File: config.mk
export PLATFORM = ihp-sg13g2
export DESIGN_NAME = mem_arbiter_flat
export DESIGN_NICKNAME = d
export VERILOG_FILES = /design/src/rtl/mem_arbiter_if.sv /design/src/rtl/mem_arbiter.sv /design/src/flat_wrapper.sv
export SDC_FILE = /design/constraint.sdc
export NUM_CORES = 1
export LEC_CHECK = 0
export BUFFER_PORTS_ARGS = -buffer_cell sg13g2_buf_2
export CAP_MARGIN = 20
export CORE_MARGIN = 35
export CORE_UTILIZATION = 30
export CTS_BUF_LIST = sg13g2_buf_4 sg13g2_buf_8
export DETAILED_ROUTE_END_ITERATION = 10
export PLACE_DENSITY = 0.68
export SKIP_CTS_REPAIR_TIMING = 1
export SLEW_MARGIN = 20
export SYNTH_ARGS = -nofsm -noshare
export SYNTH_HDL_FRONTEND = slang
export SYNTH_SLANG_ARGS = --single-unit
export TNS_END_PERCENT = 30
File: constraint.sdc
create_clock -name clock -period 2 [get_ports clock]
set_clock_uncertainty 0.2 [all_clocks]
set_input_delay 0.2 -clock clock [delete_from_list [all_inputs] [get_ports clock]]
set_output_delay 0.2 -clock clock [all_outputs]
set_load 0.02 [all_outputs]
File: src/rtl/mem_arbiter_if.sv
// rtl/mem_arbiter_if.sv - fetch/data request ports and single-port memory bus of the arbiter
interface mem_arbiter_if;
  logic        i_req;
  logic [31:0] i_addr;
  logic        i_ack;
  logic [31:0] i_rdata;
  logic        d_req;
  logic        d_we;
  logic [31:0] d_addr;
  logic [31:0] d_wdata;
  logic        d_ack;
  logic [31:0] d_rdata;
  logic [31:0] mem_addr;
  logic        mem_wr;
  logic [31:0] mem_wdata;
  logic [31:0] mem_rdata;

  // Arbiter side: takes requests and memory data, drives acks and the memory bus.
  modport slave (
    input  i_req, i_addr, d_req, d_we, d_addr, d_wdata, mem_rdata,
    output i_ack, i_rdata, d_ack, d_rdata, mem_addr, mem_wr, mem_wdata
  );

  // Requester/memory side.
  modport master (
    output i_req, i_addr, d_req, d_we, d_addr, d_wdata, mem_rdata,
    input  i_ack, i_rdata, d_ack, d_rdata, mem_addr, mem_wr, mem_wdata
  );
endinterface

File: src/rtl/mem_arbiter.sv
// rtl/mem_arbiter.sv - round-robin fetch/data arbiter in front of a fixed-latency single-port memory
module mem_arbiter #(
  parameter int unsigned LATENCY = 2
) (
  input  logic        clock,
  input  logic        reset,
  mem_arbiter_if.slave bus,
  output logic        busy,
  output logic [1:0]  state_out
);

  localparam logic [1:0] IDLE = 2'd0;
  localparam logic [1:0] BUSY = 2'd1;
  localparam logic [1:0] RESP = 2'd2;

  localparam logic OWN_I = 1'b0;
  localparam logic OWN_D = 1'b1;

  localparam logic [2:0] READ_WAIT = 3'(LATENCY);

  logic [1:0]  state;
  logic [2:0]  count;
  logic        owner;
  logic        last_grant;
  logic        we;
  logic [31:0] addr;
  logic [31:0] wdata;
  logic [31:0] rdata;
  logic        grant_d;

  // Data side wins when it is the only requester, or on contention when fetch was granted last.
  always_comb begin
    grant_d = bus.d_req && (!bus.i_req || (last_grant == OWN_I));
  end

  // Transaction FSM: grant and latch in IDLE, count down memory latency in BUSY, ack in RESP.
  always_ff @(posedge clock or negedge reset) begin
    if (!reset) begin
      state      <= IDLE;
      count      <= 3'd0;
      owner      <= OWN_I;
      last_grant <= OWN_I;
      we         <= 1'b0;
      addr       <= 32'd0;
      wdata      <= 32'd0;
      rdata      <= 32'd0;
    end else begin
      case (state)
        IDLE: begin
          if (bus.i_req || bus.d_req) begin
            state      <= BUSY;
            owner      <= grant_d;
            last_grant <= grant_d;
            if (grant_d) begin
              addr  <= bus.d_addr;
              we    <= bus.d_we;
              wdata <= bus.d_wdata;
              count <= bus.d_we ? 3'd0 : READ_WAIT;
            end else begin
              // Fetches never write; the previous write data stays on the bus.
              addr  <= bus.i_addr;
              we    <= 1'b0;
              count <= READ_WAIT;
            end
          end
        end
        BUSY: begin
          if (count != 3'd0) begin
            count <= count - 3'd1;
          end else begin
            if (!we) begin
              rdata <= bus.mem_rdata;
            end
            state <= RESP;
          end
        end
        RESP: begin
          state <= IDLE;
        end
        default: begin
          state <= IDLE;
        end
      endcase
    end
  end

  assign bus.mem_addr  = addr;
  assign bus.mem_wdata = wdata;
  assign bus.mem_wr    = (state == BUSY) && we;
  assign bus.i_ack     = (state == RESP) && (owner == OWN_I);
  assign bus.d_ack     = (state == RESP) && (owner == OWN_D);
  assign bus.i_rdata   = rdata;
  assign bus.d_rdata   = rdata;
  assign busy          = (state != IDLE);
  assign state_out     = state;

endmodule
File: src/flat_wrapper.sv
// flat-port wrapper written by rule: the top's interface ports become plain ports
module mem_arbiter_flat 
#(
  parameter int unsigned LATENCY = 2
)
  (clock, reset, busy, state_out, bus_i_req, bus_i_addr, bus_d_req, bus_d_we, bus_d_addr, bus_d_wdata, bus_mem_rdata, bus_i_ack, bus_i_rdata, bus_d_ack, bus_d_rdata, bus_mem_addr, bus_mem_wr, bus_mem_wdata);
  mem_arbiter_if bus_i ();
  input  logic clock;
  input  logic reset;
  output logic busy;
  output logic [1:0] state_out;
  input wire logic [$bits(bus_i.i_req)-1:0] bus_i_req;
  input wire logic [$bits(bus_i.i_addr)-1:0] bus_i_addr;
  input wire logic [$bits(bus_i.d_req)-1:0] bus_d_req;
  input wire logic [$bits(bus_i.d_we)-1:0] bus_d_we;
  input wire logic [$bits(bus_i.d_addr)-1:0] bus_d_addr;
  input wire logic [$bits(bus_i.d_wdata)-1:0] bus_d_wdata;
  input wire logic [$bits(bus_i.mem_rdata)-1:0] bus_mem_rdata;
  output wire logic [$bits(bus_i.i_ack)-1:0] bus_i_ack;
  output wire logic [$bits(bus_i.i_rdata)-1:0] bus_i_rdata;
  output wire logic [$bits(bus_i.d_ack)-1:0] bus_d_ack;
  output wire logic [$bits(bus_i.d_rdata)-1:0] bus_d_rdata;
  output wire logic [$bits(bus_i.mem_addr)-1:0] bus_mem_addr;
  output wire logic [$bits(bus_i.mem_wr)-1:0] bus_mem_wr;
  output wire logic [$bits(bus_i.mem_wdata)-1:0] bus_mem_wdata;
  assign bus_i.i_req = bus_i_req;
  assign bus_i.i_addr = bus_i_addr;
  assign bus_i.d_req = bus_d_req;
  assign bus_i.d_we = bus_d_we;
  assign bus_i.d_addr = bus_d_addr;
  assign bus_i.d_wdata = bus_d_wdata;
  assign bus_i.mem_rdata = bus_mem_rdata;
  assign bus_i_ack = bus_i.i_ack;
  assign bus_i_rdata = bus_i.i_rdata;
  assign bus_d_ack = bus_i.d_ack;
  assign bus_d_rdata = bus_i.d_rdata;
  assign bus_mem_addr = bus_i.mem_addr;
  assign bus_mem_wr = bus_i.mem_wr;
  assign bus_mem_wdata = bus_i.mem_wdata;
  mem_arbiter #(.LATENCY(LATENCY)) u_core (.clock(clock), .reset(reset), .bus(bus_i), .busy(busy), .state_out(state_out));
endmodule
; ---- Word level (Yosys, flattened, before mapping)
; Index checks and enable logic that the tools add are counted.
[totals]
regBits = 103
latchBits = 0
ram_bits = 0
rom_bits = 0
input_bits = 133
output_inout_bits = 134
elab_cells = 42
n_memories = 0
[classes]
n_addsub = 1
n_mul = 0
div_mod_pow = 0
order_cmp = 0
n_eq_ne = 5
n_shift = 0
muxes = 10
n_bitwise = 3
n_reduce_logical = 16
[op_table]
columns = operator, n
row1 = 32-bit two-way mux, 1
row2 = 3-bit two-way mux, 3
row3 = 3-bit AND reduction, 3
row4 = 2-bit two-way mux, 3
row5 = 3-bit case mux with 2 select lines, 1
row6 = 1-bit logical AND, 4
row7 = 2-bit by 1-bit != test with 1-bit output (second input constant), 2
row8 = 2-bit case mux with 2 select lines, 1
row9 = 2-bit AND reduction, 2
row10 = 2-bit nonzero test, 2
row11 = 1-bit inverter, 3
row12 = 3-bit nonzero test, 1
row13 = 3-bit by 1-bit subtractor with 3-bit output (second input constant), 1
row14 = 2-bit by 1-bit equality test with 1-bit output (second input constant), 1
row15 = 2-bit equality test (second input constant), 1
row16 = 2-bit zero test, 1
row17 = 1-bit logical OR, 2
row18 = 2-bit != test (second input constant), 1
row19 = 1-bit zero test, 1
row20 = 1-bit two-way mux, 1

; ---- Depth between registers and ports, before layout
; Gate-level depths: netlist of run 1.
[depth]
ltp_word = 6
mapped_depth = 6
mapped_depth_nobuf = 4

; ---- Worst setup path before layout of run 1
; OpenSTA, ideal clock, no wires.
[synth_timing]
path_kind = register -> register
start = register u_core.state[0], in the netlist u_core.state_out[0]
end = register u_core.rdata[0], in the netlist u_core.bus.d_rdata[0]
setup_ps = 122
arrival_ps = 907
required_ps = 1678
path_slack_ps = 771
stages_incl_launch_ff = 6
n_path_buf = 2
period_less_slack_ps = 1229
path_cell_list = dfrbpq_1 nor2b_1 and3_1 buf_4 buf_8 mux2_1
[synth_via]
elab_chain_cells = 2
[synth_rtl]
columns = item, line_no
row1 = start: declaration, mem_arbiter.sv:21  ; logic [1:0] state;
row2 = start signal: assignment, mem_arbiter.sv:39  ; state <= IDLE;
row3 = start signal: assignment, mem_arbiter.sv:51  ; state <= BUSY;
row4 = start signal: assignment, mem_arbiter.sv:74  ; state <= RESP;
row5 = 2-bit by 1-bit equality test with 1-bit output, mem_arbiter.sv:48  ; case (state)
row6 = 3-bit AND reduction (no line), --
row7 = end signal: assignment, mem_arbiter.sv:72  ; rdata <= bus.mem_rdata;
row8 = end: declaration, mem_arbiter.sv:28  ; logic [31:0] rdata;
; Every way passes these cells.
; A chain may end at the register's enable or synchronous reset.

; ---- Worst setup path in the final report of run 1
[layout_timing]
start = register u_core.state[0], in the netlist u_core.state_out[0]
end = register u_core.rdata[3], in the netlist u_core.bus.d_rdata[3]
; Same word-level chain as after synthesis.

==> impl_metrics.env, run 1 <==
export IMPL_p_leak_nw=1070
export IMPL_synth_top_cell_by_area="dfrbpq_1"
export IMPL_taps=0
export IMPL_endpoint_kind="flip-flop"
export IMPL_drt_initial_drc_count=314
export IMPL_htreeDepth=4
export IMPL_syn_to_final_growth_pct=49.8
export IMPL_worstPathRequired_ps=1920
export IMPL_synthTopCellsByCount="dfrbpq_1, mux2_1, buf_1"
export IMPL_pin_count=267
export IMPL_grt_pass1_wl_mm=37.8
export IMPL_utilization=0.462
export IMPL_drt_pass1_iter_count=4
export IMPL_ant_nets=0
export IMPL_clkTransAtPathRegs_ps=30
export IMPL_p_sw_mw=3.03
export IMPL_slowest_stage="and3_1"
export IMPL_drv_fanout=1
export IMPL_antennaDiodeCount=0
export IMPL_timing_fmax_ghz=0.651
export IMPL_via_per_inst=5.71
export IMPL_fin_setup_tns_ps=0
export IMPL_gr_usage_all_layers=0.0617
export IMPL_cts_sinks=103
export IMPL_clock_latency_ps=230
export IMPL_hp_class="in2reg"
export IMPL_final_hold_viol_count=0
export IMPL_holdPathStages=4
export IMPL_yosys_register_bits=103
export IMPL_violations="fanout limit"
export IMPL_status="finished with violations"
export IMPL_io_buffers=266
export IMPL_routedLengthmetal2_mm=16.9
export IMPL_cts_made_buffers=17
export IMPL_setup_viol=0
export IMPL_period_minus_slack_ps=1540
export IMPL_maxCapViolCount=0
export IMPL_synthMuxAreaShare=0.133
export IMPL_irDropWorstVdd_mv=12.1
export IMPL_clk_path_buf_depth=2
export IMPL_die_h_um=241
export IMPL_avgSynthCellArea_um2=20.3
export IMPL_synth_comb_area_leader="compound AO/OA/AOI/OAI gates"
export IMPL_grt_pass1_vias=4410
export IMPL_yosysSeqAreaShare=0.577
export IMPL_root_buffer="buf_8"
export IMPL_sequentialPowerShare=0.483
export IMPL_fp_row_count=44
export IMPL_path_class="reg2reg"
export IMPL_yosysUniqueCellTypes=24
export IMPL_p_int_mw=6.51
export IMPL_slew_viol_final=0
export IMPL_synth_top_cell_area_share=0.577
export IMPL_wl_per_cell_um=37.1
export IMPL_fin_nets=946
export IMPL_syn_inst=430
export IMPL_p_comb_frac=0.396
export IMPL_synth_xor_area_frac=0
export IMPL_yosysWarnings=1
export IMPL_routed_wl_mm=30.5
export IMPL_metal3_wirelength_mm=12.7
export IMPL_switching_share=0.318
export IMPL_grt_max_degree=17
export IMPL_syn_cell_area_um2=8740
export IMPL_maxSlewHeadroom=0.872
export IMPL_synth_compound_area_frac=0.134
export IMPL_core_um2=28300
export IMPL_ys_flop_type="dfrbpq_1"
export IMPL_pwr_share_clk=0.120
export IMPL_die_width_um=241
export IMPL_synth_area_leaders="dfrbpq_1, mux2_1, a221oi_1"
export IMPL_start_util=0.308
export IMPL_drc=0
export IMPL_arrival_ps=1450
export IMPL_die_area_um2=57900
export IMPL_num_vias=4686
export IMPL_worstMarginPinSlew_ps=320
export IMPL_routabilityCongestion=0.597
export IMPL_syn_nets=563
export IMPL_cp_max_fo=8
export IMPL_path_cells="nor2b_1 > and3_1 > buf_4 > buf_1 > mux2_1"
export IMPL_max_stage_delay_ps=290
export IMPL_wl_metal4_um=906
export IMPL_rsz0062_at_grt="no"
export IMPL_cts_tree="done"
export IMPL_cp_start_kind="flip-flop"
export IMPL_dpl_hpwl_mm=23.7
export IMPL_synth_most_common_cell="dfrbpq_1"
export IMPL_drive_above_1_share=0.359
export IMPL_power_density_nw_per_um2=729
export IMPL_overflow=0
export IMPL_antenna_found_initial=0
export IMPL_yosys_area_share_simple=0.0588
export IMPL_r2r_cells=5
export IMPL_period_share=0.768
-- final timing paths --
path	endpoint	slack [ps]	startpoint
max reg2reg	u_core.bus.d_rdata[3]	460	u_core.state_out[0]
max	u_core.bus.d_rdata[3]	460	u_core.state_out[0]
max in group asynchronous	u_core.bus.mem_wdata[23]	700	reset
min in group asynchronous	u_core.bus.d_rdata[29]	380	reset
min	u_core.bus.mem_addr[28]	70	bus_d_addr[28]
min reg2reg	u_core.bus.mem_addr[27]	100	u_core.bus.mem_addr[27]
-- placed cells by master (no fill, tap or decap), drive strengths merged, types with 6 or more instances in the layout --
cell type	Yosys	layout
and2	35	35
dlygate4sd3	0	98
a22oi	32	32
buf	67	350
a221oi	34	34
o21ai	35	35
nor3	6	6
mux2	64	64
dfrbpq	103	103
inv	39	48
-- area by class of cell --
cell class | count | area, µm²
inverters | 39 | 216
flip-flops and latches | 103 | 5050
repair buffers | 431 | 4530
multi-input cells | 221 | 2850
fillers | 1606 | 15300
clock buffers | 17 | 401
clock inverters | 9 | 49.0
-- cells by family (layout without fill, tap and decap cells) --
family | Yosys count | count (layout)
muxes | 64 | 64
and+or+nand+nor | 55 | 55
DFF | 103 | 103
buffers and inverters | 106 | 496
AOI/OAI and AO/OA | 102 | 102
-- routing by layer --
metal   GRT usage  part of all wire
Metal2      0.152              0.55
Metal3      0.100              0.42
Metal4          0             0.030
Metal5          0                 0
-- registers in the layout, indices dropped and copies added (netlist names) --
| signal | cells |
|---|---|
| u_core.bus.d_rdata | 32 |
| u_core.bus.mem_addr | 32 |
| u_core.bus.mem_wdata | 32 |
| u_core.count | 3 |
| u_core.state_out | 2 |
| u_core.owner | 1 |
| u_core.we | 1 |
-- critical path: cells and delay by family (launching register included) --
family                 cells  cell delay (ps)
AND/OR/NAND/NOR            2              450
buffers and inverters      2              340
flip-flops                 1              230
multiplexers               1              190
-- power by group through the flow --
stage               registers, mW  clock network, mW  logic [mW]
floorplan                    5.09                  0        1.68
global placement             4.61                  0        3.64
detailed placement           4.62                  0        3.68
CTS                          4.61               1.18        3.69
global route                 4.71               1.26        4.08
finish                       4.61               1.15        3.78
-- stage by stage --
step,power [mW],worst slack [ps],hold slack (ps),std cells,cell area (µm²)
after floorplan,6.77,771,81.2,430,8740
after global placement,8.26,505,86.3,696,11000
after detailed placement,8.30,468,89.1,696,11000
after CTS,9.47,475,-87.1,722,11500
after global routing,10.0,368,58.2,820,13100
final,9.54,465,72.8,820,13100
(Power assumes the default switching activity.)
==> run 2: changes to the inputs <==
--- a/config.mk
+++ b/config.mk
@@ -11,7 +11,7 @@
 export CORE_UTILIZATION = 30
 export CTS_BUF_LIST = sg13g2_buf_4 sg13g2_buf_8
 export DETAILED_ROUTE_END_ITERATION = 10
-export PLACE_DENSITY = 0.68
+export PLACE_DENSITY = 0.7
 export SKIP_CTS_REPAIR_TIMING = 1
 export SLEW_MARGIN = 20
 export SYNTH_ARGS = -nofsm -noshare
==> constraint.sdc (replaced) <==
create_clock -name clock -period 1.3 [get_ports clock]
set_clock_uncertainty 0.2 [all_clocks]
set_input_delay 0.13 -clock clock [delete_from_list [all_inputs] [get_ports clock]]
set_output_delay 0.13 -clock clock [all_outputs]
set_load 0.02 [all_outputs]
==> impl_metrics.env, run 2 (same netlist as run 1, synthesis figures left out) <==
export IMPL_holdPathStages=4
export IMPL_grt_max_degree=17
export IMPL_syn_to_final_growth_pct=53.6
export IMPL_finalPower_mw=15.1
export IMPL_pin_count=267
export IMPL_r2r_end="u_core.bus.mem_addr[16]"
export IMPL_antennaDiodeCount=0
export IMPL_setup_viol=0
export IMPL_period_minus_slack_ps=1210
export IMPL_period_share=0.933
export IMPL_worstPathRequired_ps=1210
export IMPL_path_class="reg2reg"
export IMPL_r2r_cells=5
export IMPL_r2r_start="u_core.owner"
export IMPL_hold_start="bus_d_addr[12]"
export IMPL_timing_fmax_ghz=0.824
export IMPL_cts_tree="done"
export IMPL_via_per_inst=5.67
export IMPL_grt_pass1_vias=4564
export IMPL_drive_above_1_share=0.389
export IMPL_maxCapViolCount=0
export IMPL_core_um2=28300
export IMPL_antenna_found_initial=0
export IMPL_root_buffer="buf_8"
export IMPL_worstMarginPinSlew_ps=228
export IMPL_routabilityCongestion=0.605
export IMPL_r2r_slack_ps=90
export IMPL_timing_final_ws_setup_ps=87.0
export IMPL_fin_setup_tns_ps=0
export IMPL_die_width_um=241
export IMPL_ant_nets=0
export IMPL_final_cells=833
export IMPL_drv_fanout=1
export IMPL_clkTransAtPathRegs_ps=30
export IMPL_violations="fanout limit"
export IMPL_drc=0
export IMPL_power_density_nw_per_um2=1130
export IMPL_grt_pass1_wl_mm=39.0
export IMPL_drt_pass1_iter_count=5
export IMPL_fin_nets=959
export IMPL_drt_initial_drc_count=273
export IMPL_endpoint_kind="flip-flop"
export IMPL_final_cell_mix="buf_2, dfrbpq_1, dlygate4sd3_1, mux2_1"
export IMPL_routed_wl_mm=32.0
export IMPL_cts_sinks=103
export IMPL_p_leak_nw=1060
export IMPL_cp_start_kind="flip-flop"
export IMPL_arrival_ps=1120
export IMPL_overflow=0
export IMPL_fp_row_count=44
export IMPL_htreeDepth=4
export IMPL_mostFrequentLayoutCell="buf_2"
export IMPL_slew_viol_final=0
export IMPL_die_area_um2=57900
export IMPL_num_vias=4725
export IMPL_cts_made_buffers=17
export IMPL_wl_per_cell_um=38.4
export IMPL_status="finished with violations"
export IMPL_die_h_um=241
export IMPL_pre_cts_slack_ps=49.0
export IMPL_clk_path_buf_depth=2
export IMPL_clock_latency_ps=240
export IMPL_maxSlewHeadroom=0.909
export IMPL_utilization=0.474
export IMPL_start_util=0.308
export IMPL_place_inst=708
export IMPL_cp_max_fo=8
export IMPL_hp_class="in2reg"
export IMPL_irDropWorstVdd_mv=15.3
export IMPL_final_hold_viol_count=0
export IMPL_gr_usage_all_layers=0.0639
export IMPL_taps=0
export IMPL_dpl_hpwl_mm=24.4
export IMPL_io_buffers=266
export IMPL_hold_end="u_core.bus.mem_addr[12]"
## run 2: changes by cell type in the layout (fill, tap and decap cells not counted)
cell,before,now
buf_1,61,46
buf_2,270,284
buf_8,18,30
buf_4,1,4
dlygate4sd3_1,98,97
inv_2,2,1
inv_4,0,1
nand2b_1,1,0
nand2b_2,0,1
## run 2: where the power goes
part           internal, mW  total, mW  switching, mW
clock                 0.975       1.78          0.807
sequential             6.47       7.08          0.616
combinational          2.88       6.25           3.37
## run 2: cell type report
| cell class | count | area, µm² |
|---|---|---|
| clock buffer | 17 | 401 |
| clock inverter | 9 | 49.0 |
| fill | 1568 | 14900 |
| inverter | 39 | 220 |
| multi-input combinational | 221 | 2850 |
| sequential | 103 | 5050 |
| timing repair buffer | 444 | 4860 |
## run 2: worst max-delay path, stage by stage (launching register included)
cell      delay [ps]
dfrbpq_1         180
and2_1           100
buf_1            190
buf_1            230
o21ai_1          110
a22oi_1           80
## run 2: worst max path at each step
stage / start / to / slack [ps] / cells past startpoint
after CTS: u_core.state_out[0] / busy / -140 / 5
after detailed placement: bus_d_req / u_core.bus.mem_addr[2] / 50 / 7
after global placement: bus_i_req / u_core.bus.mem_addr[19] / 90 / 6
after floorplan: u_core.state_out[0] / u_core.bus.d_rdata[0] / 70 / 5
final: u_core.owner / u_core.bus.mem_addr[16] / 90 / 5
after global routing: u_core.state_out[1] / u_core.bus.d_rdata[6] / -1 / 6
## run 2: per-layer routing
metal | vias up | track usage | part of all wire | routed length, µm
Metal5 | - | 0 | 0.00028 | 9
Metal4 | 2 | 0 | 0.027 | 850
Metal3 | 129 | 0.105 | 0.41 | 13000
Metal2 | 2205 | 0.156 | 0.57 | 18100
Metal1 | 2389 | - | - | -
## run 2: metrics by stage
stage          hold slack [ps]  area, µm²
5_1_grt                   1.77      13400
6_report                  7.61      13400
4_1_cts                   -148      11800
3_5_place_dp              90.2      11300
2_1_floorplan             12.5       8740
3_3_place_gp              86.1      11300
